## config.mk

```make
export PLATFORM = asap7
export DESIGN_NAME = blink_monitor
export DESIGN_NICKNAME = d
export VERILOG_FILES = /design/src/rtl/blink_pkg.sv /design/src/rtl/blink_edge_sync.sv /design/src/rtl/blink_monitor.sv
export SDC_FILE = /design/constraint.sdc
export NUM_CORES = 1
export LEC_CHECK = 0
export BUFFER_PORTS_ARGS = -buffer_cell BUFx2_ASAP7_75t_R
export CORE_UTILIZATION = 51
export CORNER = TC
export DETAILED_ROUTE_END_ITERATION = 8
export GPL_TIMING_DRIVEN = 0
export PLACE_DENSITY = 0.68
export SLEW_MARGIN = 25
export SYNTH_ARGS = -nofsm -noshare
export SYNTH_HDL_FRONTEND = slang
export SYNTH_SLANG_ARGS = --single-unit
export TNS_END_PERCENT = 50
```

## constraint.sdc

```tcl
# times in ps, capacitances in fF
create_clock -name clk -period 1750 [get_ports clk]
set_clock_uncertainty 10 [all_clocks]
set_input_delay 350 -clock clk [delete_from_list [all_inputs] [get_ports clk]]
set_output_delay 350 -clock clk [all_outputs]
set_load 5 [all_outputs]
```

## src/rtl/blink_pkg.sv

```systemverilog
// Shared definitions for the blink monitor and its companion LED blinker.
//   blink_mon_state_e : monitor FSM encoding
//   BLINK_CBITS_DEF   : default interval counter width, matched by the blinker
package blink_pkg;

    typedef enum logic [1:0] {
        IDLE,
        ACQ,
        LOCKED,
        STUCK
    } blink_mon_state_e;

    localparam int unsigned BLINK_CBITS_DEF = 27;

endpackage

```

## src/rtl/blink_edge_sync.sv

```systemverilog
// Input conditioning for the blink monitor: a 2-flop synchronizer followed by
// edge detection. Build option BLINK_MON_GLITCH_FILTER_EN adds a filter that
// requires the synchronized level to hold for FILT cycles before an edge is
// reported.
// Ports:
//   clk    in  clock
//   rst    in  asynchronous active-high reset
//   led_in in  raw blink line, asynchronous to clk
//   edge_p out one-cycle pulse per accepted toggle of led_in
module blink_edge_sync
    import blink_pkg::*;
`ifdef BLINK_MON_GLITCH_FILTER_EN
#(
    parameter int unsigned FILT = 3
)
`endif
(
    input  logic clk,
    input  logic rst,
    input  logic led_in,
    output logic edge_p
);

    logic sync1;
    logic sync2;

    always_ff @(posedge clk or posedge rst) begin
        if (rst) begin
            sync1 <= 1'b0;
            sync2 <= 1'b0;
        end else begin
            sync1 <= led_in;
            sync2 <= sync1;
        end
    end

`ifdef BLINK_MON_GLITCH_FILTER_EN
    localparam int unsigned RBITS = $clog2(FILT + 1);

    // level: last accepted line level. run: cycles sync2 has already differed
    // from it. The edge fires on the FILT-th consecutive differing cycle.
    logic             level;
    logic [RBITS-1:0] run;
    logic             differ;
    logic             ripe;

    always_comb begin
        differ = (sync2 != level);
        ripe   = (run == RBITS'(FILT - 1));
        edge_p = differ && ripe;
    end

    always_ff @(posedge clk or posedge rst) begin
        if (rst) begin
            level <= 1'b0;
            run   <= '0;
        end else if (!differ) begin
            run <= '0;
        end else if (ripe) begin
            level <= sync2;
            run   <= '0;
        end else begin
            run <= run + RBITS'(1);
        end
    end
`else
    logic prev;

    always_ff @(posedge clk or posedge rst) begin
        if (rst) begin
            prev <= 1'b0;
        end else begin
            prev <= sync2;
        end
    end

    always_comb begin
        edge_p = sync2 ^ prev;
    end
`endif

endmodule

```

## src/rtl/blink_monitor.sv

```systemverilog
// Receive-side monitor for a blinking status line. Measures the interval
// between accepted toggles (half period), declares lock after LOCK_N
// consecutive measurements agree within TOL cycles, and flags a stuck line
// when the interval counter saturates without a toggle.
// Build option: BLINK_MON_GLITCH_FILTER_EN enables the FILT-cycle glitch
// filter in the input path (FILT is otherwise unused).
// Ports:
//   clk         in  clock
//   rst         in  asynchronous active-high reset
//   led_in      in  blink line, asynchronous to clk
//   half_period out last published interval between accepted toggles, cycles
//   period_vld  out one-cycle pulse when half_period is updated
//   locked      out high in LOCKED state
//   stuck       out high in STUCK state
module blink_monitor
    import blink_pkg::*;
#(
    parameter int unsigned CBITS  = BLINK_CBITS_DEF,
    parameter int unsigned TOL    = 2,
    parameter int unsigned LOCK_N = 4,
    parameter int unsigned FILT   = 3
)(
    input  logic             clk,
    input  logic             rst,
    input  logic             led_in,
    output logic [CBITS-1:0] half_period,
    output logic             period_vld,
    output logic             locked,
    output logic             stuck
);

    localparam int unsigned MBITS = $clog2(LOCK_N + 1);

    if (CBITS < 2) begin : g_bad_cbits
        $error("blink_monitor: CBITS must be at least 2");
    end
    if (LOCK_N < 1) begin : g_bad_lock_n
        $error("blink_monitor: LOCK_N must be at least 1");
    end
    if (FILT < 1) begin : g_bad_filt
        $error("blink_monitor: FILT must be at least 1");
    end

    logic edge_p;

`ifdef BLINK_MON_GLITCH_FILTER_EN
    blink_edge_sync #(
        .FILT (FILT)
    ) u_edge_sync (
        .clk    (clk),
        .rst    (rst),
        .led_in (led_in),
        .edge_p (edge_p)
    );
`else
    blink_edge_sync u_edge_sync (
        .clk    (clk),
        .rst    (rst),
        .led_in (led_in),
        .edge_p (edge_p)
    );
`endif

    blink_mon_state_e state, state_n;
    logic [CBITS-1:0] cnt, cnt_n;
    logic [CBITS-1:0] prev_m, prev_m_n;
    logic             prev_vld, prev_vld_n;
    logic [MBITS-1:0] match_cnt, match_cnt_n;
    logic [MBITS-1:0] match_inc;
    logic [CBITS-1:0] m;
    logic [CBITS:0]   diff;
    logic [CBITS:0]   adiff;
    logic             sat;
    logic             match;
    logic             publish;

    always_comb begin
        sat = (cnt == '1);
        m   = sat ? '1 : cnt + CBITS'(1);

        // One extra bit so the difference of two unsigned CBITS values never
        // wraps; the top bit is then a true sign.
        diff  = {1'b0, m} - {1'b0, prev_m};
        adiff = diff[CBITS] ? ('0 - diff) : diff;
        match = prev_vld && (adiff <= (CBITS + 1)'(TOL));

        match_inc = match ? match_cnt + MBITS'(1) : MBITS'(1);

        state_n     = state;
        prev_m_n    = prev_m;
        prev_vld_n  = prev_vld;
        match_cnt_n = match_cnt;
        publish     = 1'b0;

        if (edge_p) begin
            cnt_n = '0;
        end else if (sat) begin
            cnt_n = cnt;
        end else begin
            cnt_n = cnt + CBITS'(1);
        end

        // An edge always takes priority over saturation in the same cycle.
        case (state)
            IDLE: begin
                if (edge_p) begin
                    state_n     = ACQ;
                    prev_vld_n  = 1'b0;
                    match_cnt_n = '0;
                end else if (sat) begin
                    state_n     = STUCK;
                    prev_vld_n  = 1'b0;
                    match_cnt_n = '0;
                end
            end
            ACQ: begin
                if (edge_p) begin
                    publish     = 1'b1;
                    prev_m_n    = m;
                    prev_vld_n  = 1'b1;
                    match_cnt_n = match_inc;
                    if (match_inc >= MBITS'(LOCK_N)) begin
                        state_n = LOCKED;
                    end
                end else if (sat) begin
                    state_n     = STUCK;
                    prev_vld_n  = 1'b0;
                    match_cnt_n = '0;
                end
            end
            LOCKED: begin
                if (edge_p) begin
                    publish    = 1'b1;
                    prev_m_n   = m;
                    prev_vld_n = 1'b1;
                    if (!match) begin
                        match_cnt_n = MBITS'(1);
                        state_n     = ACQ;
                    end
                end else if (sat) begin
                    state_n     = STUCK;
                    prev_vld_n  = 1'b0;
                    match_cnt_n = '0;
                end
            end
            STUCK: begin
                // First toggle after a stuck period only restarts timing.
                if (edge_p) begin
                    state_n     = ACQ;
                    prev_vld_n  = 1'b0;
                    match_cnt_n = '0;
                end
            end
            default: begin
                state_n = IDLE;
            end
        endcase
    end

    always_ff @(posedge clk or posedge rst) begin
        if (rst) begin
            state       <= IDLE;
            cnt         <= '0;
            prev_m      <= '0;
            prev_vld    <= 1'b0;
            match_cnt   <= '0;
            half_period <= '0;
            period_vld  <= 1'b0;
            locked      <= 1'b0;
            stuck       <= 1'b0;
        end else begin
            state      <= state_n;
            cnt        <= cnt_n;
            prev_m     <= prev_m_n;
            prev_vld   <= prev_vld_n;
            match_cnt  <= match_cnt_n;
            period_vld <= publish;
            if (publish) begin
                half_period <= m;
            end
            locked <= (state_n == LOCKED);
            stuck  <= (state_n == STUCK);
        end
    end

    a_lock_stuck_excl : assert property (@(posedge clk) disable iff (rst) !(locked && stuck));

endmodule

```

## Word-level counts from Yosys, hierarchy flattened

Index checks and enable logic that the tools add are counted.

- Register bits: 93
- Input bits: 3
- Output and inout bits: 30
- Word-level logic and storage cells: 60

- $add $sub $neg: 4
- Magnitude comparators: 2
- Equality and inequality tests: 9
- Mux-type cells: 27
- Bitwise logic cells: 1
- Reductions and logical operators: 5

Operators by type and width:

| kind | number |
|---|---|
| $mux 27 | 3 |
| $le 28x2->1 const B | 1 |
| $mux 28 | 1 |
| $sub 1x28->28 const A | 1 |
| $sub 27x27->28 | 1 |
| $add 27x1->27 const B | 1 |
| $eq 27x27->1 const B | 1 |
| $mux 3 | 7 |
| $mux 2 | 7 |
| $pmux 3 s4 | 1 |
| $eq 2x2->1 const B | 4 |
| $pmux 2 s4 | 1 |
| $mux 1 | 6 |
| $ne 2x2->1 const B | 2 |
| $reduce_and 2->1 | 2 |
| $add 3x1->3 const B | 1 |
| $ge 3x3->1 const B | 1 |
| $ne 3x3->1 const B | 1 |
| $pmux 1 s3 | 1 |
| $eq 2x1->1 const B | 1 |
| $logic_not 2->1 | 1 |
| $reduce_or 2->1 | 1 |
| $logic_and 1x1->1 | 1 |
| $xor 1x1->1 | 1 |

## Depth between registers and ports, before layout

Gate-level depths: netlist of the first run.

- Depth in word-level cells: 13
- Gate-level depth with buffers: 24
- Depth with buffers taken out: 19

## Hierarchy

From an unflattened synthesis of the first run, not the netlist that was laid out.

- Cells, all modules: 986
- Area, all modules: 121.641 um^2

By module, submodules not included:

| module | instances | cells each | area an instance (um^2) | sequential area each (um^2) |
|---|---|---|---|---|
| blink_monitor | 1 | 978 | 120.154 | 23.882 |
| blink_edge_sync | 1 | 8 | 1.487 | 1.137 |

## Worst setup path after synthesis of the first run

Ideal clock, no wire load.

- Path type: reg2reg
- From: reg cnt[10]
- To: reg state[1]
- Setup time: 20.5 ps
- Data arrival time: 815.5 ps
- Required time: 1719.5 ps
- Setup slack: 903.9 ps
- Stages on the path, launching flop included: 23
- Buffers on the path: 3
- Clock period less this slack: 846.1 ps
- Cell sequence: DFFASRHQNx1 -> OR4x1 -> BUFx3 -> NOR2x1 -> AND3x1 -> BUFx2 -> BUFx2 -> OR3x1 -> FAx1 -> INVx1 -> AND3x1 -> OA31x2 -> XNOR2x2 -> AND3x1 -> AND5x2 -> AND5x2 -> OR3x1 -> AND4x1 -> AND5x1 -> AND4x1 -> AND5x2 -> AND4x2 -> AO221x2

- Cells in the longest elaborated chain, start to end: 12
- Elaborated cells on any way between the ends: 17
- Those cells by class: add/sub: 3; order compare: 2; eq/ne: 1; mux: 10; reduce/logical: 1

Ends and longest elaborated chain:

| element | line | text |
|---|---|---|
| from (decl) | blink_monitor.sv:65 | `logic [CBITS-1:0] cnt, cnt_n;` |
| from (signal assigned) | blink_monitor.sv:173 | `cnt <= cnt_n;` |
| $add 27x1->27 / $eq 27x27->1 (equally long branches) | blink_monitor.sv:79, blink_monitor.sv:78 |  |
| $mux 27 | blink_monitor.sv:79 | `m = sat ? '1 : cnt + CBITS'(1);` |
| $sub 27x27->28 | blink_monitor.sv:83 | `diff = {1'b0, m} - {1'b0, prev_m};` |
| $sub 1x28->28 | blink_monitor.sv:84 | `adiff = diff[CBITS] ? ('0 - diff) : diff;` |
| $mux 28 | blink_monitor.sv:84 |  |
| $le 28x2->1 | blink_monitor.sv:85 | `match = prev_vld && (adiff <= (CBITS + 1)'(TOL));` |
| $logic_and 1x1->1 | blink_monitor.sv:85 |  |
| $mux 3 | blink_monitor.sv:87 | `match_inc = match ? match_cnt + MBITS'(1) : MBITS'(1);` |
| $ge 3x3->1 | blink_monitor.sv:122 | `if (match_inc >= MBITS'(LOCK_N)) begin` |
| $mux 2 | blink_monitor.sv:122 |  |
| $mux 2 | blink_monitor.sv:117 | `if (edge_p) begin` |
| $pmux 2 s4 (*) | blink_monitor.sv:104 | `case (state)` |
| net state_n[1] | blink_monitor.sv:64 | `blink_mon_state_e state, state_n;` |
| to (signal assigned) | blink_monitor.sv:172 | `state <= state_n;` |
| to (decl) | blink_monitor.sv:64 |  |

The timed path passes the listed nets; every way through them passes the cells marked *.
A chain may end at the register's enable or synchronous reset.

## Worst setup path in the final report of the first run

Same ends and word-level chain as after synthesis.

==> results.md, run 1 <==
- Vias per inst: 8.43
- Synth Instances: 1005
- CP Capture Type: register
- First-pass GRT wire length: 4850 um
- DPL Wire Length: 2520 um
- Period Utilization, post-route: 54.7%
- Avg Cell Area, Syn: 0.125 um^2
- Chip Height: 17.7 um
- RSZ-0062 raised after global routing: no
- Setup TNS: 0 ps
- Power per cell area: 1180 nW/um^2
- Max_cap viols: 0
- Reg2reg path depth: 22
- Antenna cells: 0
- Synth Flop Type: DFFASRHQNx1
- Number of I/O port buffers: 32
- Fin Hold WS: 36.4 ps
- Site Rows: 57
- Clock Path Buffers: 2
- Clock Latency Late Sink: 66 ps
- Die area: 314 um^2
- Antenna-violating nets left: 0
- Core area: 241 um^2
- Hold Path Sink: u_edge_sync.sync2
- Total GRT Usage: 12.0%
- Status: completed
- Hold-fix buffers at CTS: 0
- Fraction of layout cells with a size suffix above 1: 37.6%
- Final non-filler cell total: 1234
- CTS tree: built
- First-pass iteration count of the detailed router: 4
- Register area share after synthesis: 19.8%
- Clock Sinks: 66
- Hold path depth: 1
- Final Hold Fails: 0
- Setup violations, final: 0
- FFs w/ async S/R, synth: 100%
- Reg clk slew, reported paths: 23 ps
- Layout overhead on the synthesized area: 8.64%
- Largest net degree at the start of global routing: 33
- Initial detailed-routing violation count: 316
- Post-CTS setup buffer count: 0
- Vias after detailed routing: 10407
- Placed cells: 1218
- Normalized max-slew margin: 64.7%
- Max Clock Freq: 1040 MHz
- Die Width: 17.7 um
- Vias in the first global route: 8997
- Peak supply drop: 459 uV
- Hold path startpoint: u_edge_sync.sync1
- Final WS setup: 793 ps
- Critical path arrival: 997 ps
- TritonCTS Buffers: 9
- Routability Congestion: 0.617
- CTS root buf: BUFx4
- Critical path fanouts, max: 10
- Worst reg2reg endpoint: state[1]
- Leakage: 120 nW
- Critical Path RT: 1790 ps
- Synth Register Bits: 66
- CTS resizes: 0
- CP Launch Type: register
- Wirelength, routed: 3200 um
- Yosys cell types: 54
- Routed len/inst: 2.60 um
- Yosys warns: 1
- Final min period: 957 ps
- NumNets Final: 1119
- DRC viols: 0
- Initial Utilization: 52.3%
- Place WS: 804 ps
- Worst R2R Start: cnt[10]
- Kind of critical path: reg2reg
- Worst Tran Pin Value: 113 ps
- # IOs: 33
- H-tree Lvls: 3
- GRT overflow: 0
- Synth Cell Area: 126 um^2
- Worst reg2reg setup slack: 793 ps
- Hold WC Path Type: reg2reg
- Slew Limit Fails: 0
==> area by class of cell <==
class,count,area (um^2)
clock buffers,13,1.47
inverters,59,2.61
well taps,114,3.32
tie cells,66,2.89
flip-flops and latches,66,25.0
repair buffers,34,2.97
multi-input cells,812,92.5
plain buffers,67,5.93
fillers,1373,104
clock inverters,3,0.248
==> report_power, final <==
group / switching, W / internal [W] / leakage [nW]
Combinational: 0.0000512 / 0.0000407 / 107
Clock: 0.0000180 / 0.0000159 / 2.11
Sequential: 0.00000308 / 0.0000331 / 10.3
Total: 0.0000723 / 0.0000897 / 120
==> how the worst max path moves through the flow <==
stage | from | endpoint | slack (ps) | depth (start not counted)
detailed placement | cnt[10] | state[1] | 804 | 22
finish | cnt[10] | state[1] | 793 | 22
global placement | cnt[10] | state[1] | 802 | 22
floorplan | cnt[10] | state[1] | 904 | 22
global route | cnt[10] | state[1] | 776 | 22
CTS | cnt[10] | state[1] | 804 | 22
==> cells in the mapped netlist, types with 7 or more instances <==
| cell type | number | share of area [%] |
|---|---|---|
| OA31x2 | 14 | 2.4 |
| AND2x2 | 73 | 5.1 |
| BUFx6f | 9 | 1.0 |
| AO211x2 | 11 | 2.0 |
| AND5x1 | 9 | 0.83 |
| AND4x1 | 31 | 2.5 |
| AOI21x1 | 16 | 1.5 |
| AOI211x1 | 18 | 2.5 |
| AO221x1 | 14 | 1.6 |
| INVx1 | 59 | 2.0 |
| BUFx3 | 15 | 1.0 |
| OR3x1 | 59 | 4.1 |
| XNOR2x2 | 39 | 5.0 |
| AND3x1 | 50 | 3.5 |
| OR4x1 | 39 | 3.2 |
| AO32x1 | 14 | 1.3 |
| NAND3x1 | 13 | 1.7 |
| NOR3x1 | 13 | 1.7 |
| OA211x2 | 24 | 2.2 |
| AOI22x1 | 7 | 0.81 |
| OR5x1 | 16 | 1.5 |
| OAI21x1 | 21 | 1.9 |
| DFFASRHQNx1 | 66 | 20 |
| OR2x2 | 39 | 2.7 |
| BUFx2 | 39 | 2.3 |
| AO21x1 | 74 | 5.1 |
| NOR2x1 | 33 | 2.3 |
| OA21x2 | 52 | 4.2 |
| NAND2x1 | 68 | 4.7 |
| AO31x2 | 11 | 2.0 |
==> registers in the layout (all words and copies together) (netlist names) <==
register	cells
match_cnt	3
state	2
u_edge_sync.prev	1
locked	1
stuck	1
prev_vld	1
u_edge_sync.sync1	1
period_vld	1
half_period	27
u_edge_sync.sync2	1
cnt	27
==> routing by layer <==
metal | up-vias | wire length [um] | global-route usage [%]
M3 | 636 | 1540 | 23.6
M4 | 44 | 376 | 2.93
M5 | 2 | 29 | 1.41
M6 | 0 | 3 | 0
M7 | - | 0 | 0
M2 | 5822 | 1250 | 30.5
M1 | 3903 | - | -
==> worst max-delay path, cell delays in order (launching register included) <==
cell	delay, ps
DFFASRHQNx1	87
OR4x1	45
BUFx3	27
NOR2x1	31
AND3x1	56
BUFx2	51
BUFx2	47
OR3x1	29
FAx1	40
INVx1	25
AND3x1	30
OA31x2	38
XNOR2x2	39
AND3x1	34
AND5x2	48
AND5x2	50
OR3x1	23
AND4x1	28
AND5x1	40
AND4x1	41
AND5x2	44
AND4x2	43
AO221x2	25
==> cell usage in the layout (no fill, tap or decap), drive strengths merged, types with 5 or more instances in the layout <==
master / instances
NAND3: 14
OA21: 52
NOR2: 33
AO31: 11
OA31: 14
OR2: 39
AOI21: 16
TIEHI: 66
AO22: 5
BUF: 114
OR4: 39
AO221: 15
OAI21: 21
AOI22: 7
NOR3: 13
DFFASRHQN: 66
AND5: 14
AND3: 51
OR3: 59
AO32: 14
XOR2: 6
AND4: 32
OA211: 24
INV: 62
AND2: 74
AO21: 79
NAND2: 70
AOI211: 18
AO211: 11
XNOR2: 41
MAJ: 6
OR5: 16
==> through the flow <==
stage          total power [W]  instance area [um^2]  util, %
6_report              0.000162                   137     56.8
2_1_floorplan         0.000116                   129        -
3_5_place_dp          0.000129                   135     56.1
3_3_place_gp          0.000128                   135     55.8
5_1_grt               0.000168                   137     56.8
4_1_cts               0.000162                   137     56.8
==> cell families after synthesis <==
kind of cell,after synthesis,share of synthesized area (%)
buffers and inverters,126,6.75
adders and majority gates,7,0.786
DFF,66,19.8
and+or+nand+nor,454,35.5
xor gates and xnor gates,47,6.00
AOI/OAI and AO/OA,304,31.0
other,1,0.0347
(Power assumes the default switching activity.)
==> inputs of run 2 (changes only) <==
clock period = 914 ps   (was 1750 ps; I/O delays follow)
==> run 2 against run 1 <==
Compared with the run above: combinational power rose by 93%; final area rose by 0.54%; critical path type unchanged; largest power group unchanged; count of clock-buffer cells in the layout unchanged; critical path depth unchanged; global-route usage about the same.
==> results.md, run 2 (synthesis results as in run 1) <==
- NumNets Final: 1127 (was 1119)
- Fraction of layout cells with a size suffix above 1: 38.1% (was 37.6%)
- Most common cell after layout, fill and taps aside: AO21x1 (unchanged)
- Clock Sinks: 66 (unchanged)
- Initial Utilization: 52.3% (unchanged)
- CTS root buf: BUFx4 (unchanged)
- DR WL M3: 1560 um (was 1540 um)
- Peak supply drop: 892 uV (was 459 uV)
- Vias after detailed routing: 10540 (was 10407)
- CP Launch Type: register (unchanged)
- Crit-path cells: BUFx3 -> OR2x2 -> BUFx3 -> NOR2x1 -> AND3x2 -> BUFx3 -> OR3x1 -> FAx1 -> INVx1 -> AND3x1 -> OA31x2 -> XNOR2x2 -> AND3x1 -> AND5x2 -> AND5x2 -> OR3x1 -> AND4x1 -> AND5x1 -> AND4x1 -> AND5x2 -> AND4x2 -> AO221x2 (was OR4x1 -> BUFx3 -> NOR2x1 -> AND3x1 -> BUFx2 -> BUFx2 -> OR3x1 -> FAx1 -> INVx1 -> AND3x1 -> OA31x2 -> XNOR2x2 -> AND3x1 -> AND5x2 -> AND5x2 -> OR3x1 -> AND4x1 -> AND5x1 -> AND4x1 -> AND5x2 -> AND4x2 -> AO221x2)
- Chip Height: 17.7 um (unchanged)
- H-tree Lvls: 3 (unchanged)
- Slew Limit Fails: 0 (unchanged)
- Antenna-violating nets left: 0 (unchanged)
- Critical path fanouts, max: 19 (was 10)
- Reg clk slew, reported paths: 24 ps (was 23 ps)
- Number of I/O port buffers: 32 (unchanged)
- Placed cells: 1218 (unchanged)
- Layout overhead on the synthesized area: 9.23% (was 8.64%)
- DRT M2 WL: 1230 um (was 1250 um)
- Clock Path Buffers: 2 (unchanged)
- Die Width: 17.7 um (unchanged)
- Register cell area after layout: 25.0 um^2 (unchanged)
- Final Hold Fails: 0 (unchanged)
- DPL Wire Length: 2520 um (unchanged)
- Fin Hold WS: 37.0 ps (was 36.4 ps)
- Leakage: 121 nW (was 120 nW)
- Hold WC Path Type: reg2reg (unchanged)
- Final non-filler cell area: 138 um^2 (was 137 um^2)
- RSZ-0062 raised after global routing: no (unchanged)
- Dpl cell area: 135 um^2 (unchanged)
- Max Clock Freq: 1140 MHz (was 1040 MHz)
- CP Capture Type: register (unchanged)
- Initial detailed-routing violation count: 270 (was 316)
- Most frequent cells in the layout: AO21x1, AND2x2, BUFx2, NAND2x1 (unchanged)
- Die area: 314 um^2 (unchanged)
- Max_cap viols: 0 (unchanged)
- Status: completed (unchanged)
- Area occupied by multi-input gates: 92.5 um^2 (about the same)
- Core area: 241 um^2 (unchanged)
- Worst Tran Pin Value: 109 ps (was 113 ps)
- Final non-filler cell total: 1242 (was 1234)
- First-pass iteration count of the detailed router: 4 (unchanged)
- Vias per inst: 8.49 (was 8.43)
- Routed wl M4: 387 um (was 376 um)
- Clock Latency Late Sink: 66 ps (about the same)
- Uppermost routed layer: M5 (was M6)
- Antenna cells: 0 (unchanged)
- GRT overflow: 0 (unchanged)
- Power per cell area: 2270 nW/um^2 (was 1180 nW/um^2)
- Largest regs: cnt: 27 flops, half_period: 27 flops, match_cnt: 3 flops (unchanged)
- Largest net degree at the start of global routing: 33 (unchanged)
- Normalized max-slew margin: 65.8% (was 64.7%)
- Kind of critical path: reg2reg (unchanged)
- # IOs: 33 (unchanged)
- Critical path arrival: 917 ps (was 997 ps)
- Final min period: 877 ps (was 957 ps)
- Crit path largest cell delay: 58 ps (was 87 ps)
- CP top delay family: simple AND/OR/NAND/NOR gates (unchanged)
- Critical Path RT: 954 ps (was 1790 ps)
- # fillers: 1369 (was 1373)
- Routed len/inst: 2.58 um (was 2.60 um)
- Setup violations, final: 0 (unchanged)
- Total GRT Usage: 12.0% (about the same)
- DRC viols: 0 (unchanged)
- First-pass GRT wire length: 4860 um (was 4850 um)
- Routability Congestion: 0.617 (unchanged)
- Vias in the first global route: 9007 (was 8997)
- Site Rows: 57 (unchanged)
- Setup TNS: 0 ps (unchanged)
- CTS tree: built (unchanged)
- WP buf/inv: 4 (unchanged)
- Period Utilization, post-route: 95.9% (was 54.7%)
- Critical-path top delay cell: DFFASRHQNx1 (unchanged)
- TritonCTS Buffers: 9 (unchanged)
- Wirelength, routed: 3210 um (was 3200 um)
==> run 2: cell types whose count changed in the layout (fill, tap and decap cells not counted), sizes merged <==
cell / change
BUF: +8
==> run 2: per-layer routing <==
metal  up-vias  track usage, %
M7           -               0
M2        5905            30.5
M1        3919               -
M5           0            1.41
M6           0               0
M3         678            23.6
M4          38            2.93
==> run 2: stage by stage <==
| stage | setup slack [ps] | power (W) | util, % |
|---|---|---|---|
| 6_report | 37.0 | 0.000312 | 57.1 |
| 5_1_grt | 13.2 | 0.000322 | 57.1 |
| 4_1_cts | 1.34 | 0.000310 | 56.9 |
| 3_5_place_dp | -32.4 | 0.000246 | 56.1 |
| 3_3_place_gp | -33.7 | 0.000245 | 55.8 |
| 2_1_floorplan | 67.9 | 0.000221 | - |
==> run 2: final timing paths <==
check                             startpoint           endpoint  slack [ps]  depth (start not counted)
max                                  cnt[11]           state[1]          37                         22
min                        u_edge_sync.sync1  u_edge_sync.sync2          37                          1
max reg2reg                          cnt[11]           state[1]          37                         22
min reg2reg                u_edge_sync.sync1  u_edge_sync.sync2          37                          1
max in group asynchronous                rst            cnt[18]         726                          3
min in group asynchronous                rst            cnt[11]         109                          2
==> run 2: timing repair <==
| action | 4_1_cts | 5_1_grt |
|---|---|---|
| pin swaps | 0 | 1 |
| setup buffers | 2 | 7 |
| endpoints found under the setup margin | 5 | 5 |
| endpoints found under the hold margin | 0 | 0 |
| cloned | 0 | 0 |
| hold buffers | 0 | 0 |
| gates resized for setup | 2 | 0 |
==> run 2: report_power, final <==
| part | internal (W) | switching (W) | leakage, nW |
|---|---|---|---|
| Sequential | 0.0000634 | 0.00000588 | 10.3 |
| Combinational | 0.0000792 | 0.0000988 | 109 |
| Clock | 0.0000305 | 0.0000345 | 2.11 |
==> run 2: cell type report <==
type / count / area share [%]
Inverter: 59 / 1.90
Buffer: 66 / 4.27
Clock inverter: 3 / 0.180
Multi-Input combinational cell: 812 / 67.2
Tie cell: 66 / 2.10
Clock buffer: 13 / 1.07
Timing Repair Buffer: 43 / 2.73
Tap cell: 114 / 2.41
Sequential cell: 66 / 18.2
==> inputs of run 3 (changes only) <==
CORE_ASPECT_RATIO = 0.75   (was unset)
==> run 3 against run 2 <==
Compared with the run above: final area shrank 0.40%; highest routed layer unchanged; sequential cell count is the same; sequential share of layout area grew 0.073 points; utilization shrank 0.98 points; critical endpoint unchanged; clock power grew 3%; power grew 0.86%; first-iteration DRC count grew 32%; non-clock buffer count shrank 4.
==> results.md, run 3 (synthesis results as in run 1) <==
- Status: completed (unchanged)
- TritonCTS Buffers: 9 (unchanged)
- Clock Path Buffers: 2 (unchanged)
- Setup TNS: 0 ps (unchanged)
- # IOs: 33 (unchanged)
- Normalized max-slew margin: 62.6% (was 65.8%)
- Setup violations, final: 0 (unchanged)
- Die Width: 20.2 um (was 17.7 um)
- Die area: 315 um^2 (was 314 um^2)
- Hold WC Path Type: reg2reg (unchanged)
- Max_cap viols: 0 (unchanged)
- Critical path arrival: 919 ps (was 917 ps)
- Antenna-violating nets left: 0 (unchanged)
- Critical-path top delay cell: DFFASRHQNx1 (unchanged)
- H-tree Lvls: 3 (unchanged)
- Dpl cell area: 135 um^2 (about the same)
- Routed len/inst: 2.74 um (was 2.58 um)
- Most used cell, CP: AND5x2
- Site Rows: 50 (was 57)
- Layout overhead on the synthesized area: 8.79% (was 9.23%)
- Wirelength, routed: 3350 um (was 3210 um)
- Initial detailed-routing violation count: 356 (was 270)
- GR M4 Demand/Resource: 5.17% (was 2.93%)
- # fillers: 1378 (was 1369)
- Total GRT Usage: 12.7% (was 12.0%)
- CP Launch Type: register (unchanged)
- First-pass iteration count of the detailed router: 4 (unchanged)
- Crit path largest cell delay: 85 ps (was 58 ps)
- Period Utilization, post-route: 96.2% (was 95.9%)
- Most common cell after layout, fill and taps aside: AO21x1 (unchanged)
- RSZ-0062 raised after global routing: no (unchanged)
- Final Hold Fails: 0 (unchanged)
- Fraction of layout cells with a size suffix above 1: 37.9% (was 38.1%)
- Chip Height: 15.6 um (was 17.7 um)
- Routability Congestion: 0.609 (was 0.617)
- CTS tree: built (unchanged)
- Largest net degree at the start of global routing: 34 (was 33)
- Crit-path cells: OR5x1 -> NOR3x1 -> AND3x2 -> BUFx3 -> OR3x1 -> FAx1 -> INVx1 -> AND3x1 -> OA31x2 -> XNOR2x2 -> AND3x1 -> AND5x2 -> AND5x2 -> OR3x1 -> AND4x1 -> AND5x1 -> AND4x1 -> AND5x2 -> AND4x2 -> AO221x2 (was BUFx3 -> OR2x2 -> BUFx3 -> NOR2x1 -> AND3x2 -> BUFx3 -> OR3x1 -> FAx1 -> INVx1 -> AND3x1 -> OA31x2 -> XNOR2x2 -> AND3x1 -> AND5x2 -> AND5x2 -> OR3x1 -> AND4x1 -> AND5x1 -> AND4x1 -> AND5x2 -> AND4x2 -> AO221x2)
- Leakage: 121 nW (about the same)
- Reg clk slew, reported paths: 27 ps (was 24 ps)
- Antenna cells: 0 (unchanged)
- Critical Path RT: 953 ps (was 954 ps)
- NumNets Final: 1123 (was 1127)
- CTS root buf: BUFx4 (unchanged)
- Kind of critical path: reg2reg (unchanged)
- Power per cell area: 2300 nW/um^2 (was 2270 nW/um^2)
- DRC viols: 0 (unchanged)
- Vias after detailed routing: 10667 (was 10540)
- CP Capture Type: register (unchanged)
- Critical path fanouts, max: 19 (unchanged)
- Clock Latency Late Sink: 69 ps (was 66 ps)
- Final min period: 880 ps (was 877 ps)
- Peak supply drop: 948 uV (was 892 uV)
- Most frequent cells in the layout: AO21x1, AND2x2, BUFx2, NAND2x1 (unchanged)
- Grt peak-use layer: M2 (unchanged)
- GRT overflow: 0 (unchanged)
- Slew Limit Fails: 0 (unchanged)
- Number of I/O port buffers: 32 (unchanged)
- Worst Tran Pin Value: 120 ps (was 109 ps)
- Vias in the first global route: 9004 (was 9007)
- GR Layer Usage M2: 33.0% (was 30.5%)
- Vias per inst: 8.71 (was 8.49)
- Clock Sinks: 66 (unchanged)
- Core area: 244 um^2 (was 241 um^2)
- Initial Utilization: 51.6% (was 52.3%)
- DPL Wire Length: 2610 um (was 2520 um)
- Max Clock Freq: 1140 MHz (about the same)
- First-pass GRT wire length: 5030 um (was 4860 um)
- Final non-filler cell area: 137 um^2 (was 138 um^2)
- Largest regs: cnt: 27 flops, half_period: 27 flops, match_cnt: 3 flops (unchanged)
- M3 usage: 22.8% (was 23.6%)
run 3: cell count changes in the layout (fill, tap and decap cells not counted), sizes merged:
cell | before | now
CKINVDC | 0 | 1
INV | 62 | 64
BUF | 122 | 115
run 3: power breakdown:
| group | switching (W) | leakage, nW | internal, W |
|---|---|---|---|
| combinational | 0.000100 | 108 | 0.0000785 |
| clock | 0.0000407 | 2.09 | 0.0000262 |
| sequential | 0.00000587 | 10.3 | 0.0000633 |
| total | 0.000147 | 121 | 0.000168 |
run 3: critical path, delay by kind of cell (launching register included):
kind / cells / cell delay [ps]
AO/OA/AOI/OAI: 2 / 64
XOR/XNOR: 1 / 39
adder cells (fa/ha/maj): 1 / 27
buffers and inverters: 2 / 66
flip-flops: 1 / 85
AND/OR/NAND/NOR: 14 / 555
run 3: layout make-up:
type                            instances  area (um^2)  share of cell area, %
Multi-Input combinational cell        812         92.5                   67.4
Sequential cell                        66         25.0                   18.2
Buffer                                 66         5.88                   4.28
Timing Repair Buffer                   39         3.41                   2.49
Tap cell                              100         2.92                   2.13
Tie cell                               66         2.89                   2.10
Inverter                               59         2.61                   1.90
Clock buffer                           10         1.12                  0.819
Clock inverter                          6        0.802                  0.585
run 3: final timing paths:
| kind | startpoint | endpoint | slack [ps] | cells past startpoint |
|---|---|---|---|---|
| max | cnt[22] | state[1] | 34 | 20 |
| min | u_edge_sync.sync1 | u_edge_sync.sync2 | 33 | 1 |
| max reg2reg | cnt[22] | state[1] | 34 | 20 |
| min reg2reg | u_edge_sync.sync1 | u_edge_sync.sync2 | 33 | 1 |
| max in group asynchronous | rst | state[1] | 735 | 3 |
| min in group asynchronous | rst | cnt[11] | 101 | 2 |
run 3: timing repair:
action / CTS / global route
pin swaps: 1 / 0
endpoints found under the setup margin: 6 / 4
gates resized for setup: 2 / 0
hold buffers: 0 / 0
endpoints found under the hold margin: 0 / 0
setup buffers: 5 / 0
run 3: metal layers:
| metal | share of wire (%) | wire length [um] |
|---|---|---|
| M5 | 0.99 | 33 |
| M4 | 15 | 491 |
| M6 | 0 | 0 |
| M2 | 40 | 1350 |
| M7 | 0 | 0 |
| M3 | 44 | 1470 |
run 3: per-stage QoR:
step / setup WS (ps) / hold WS (ps) / power [W] / util [%] / instances
final: 34.5 / 32.7 / 0.000315 / 56.2 / 1224
after global routing: 6.97 / 33.7 / 0.000325 / 56.2 / 1224
after global placement: -36.3 / 37.3 / 0.000245 / 54.9 / 1202
after floorplan: 67.9 / 36.6 / 0.000221 / - / 1070
after detailed placement: -37.3 / 37.9 / 0.000247 / 55.2 / 1204
after CTS: 13.2 / 34.1 / 0.000314 / 56.2 / 1225
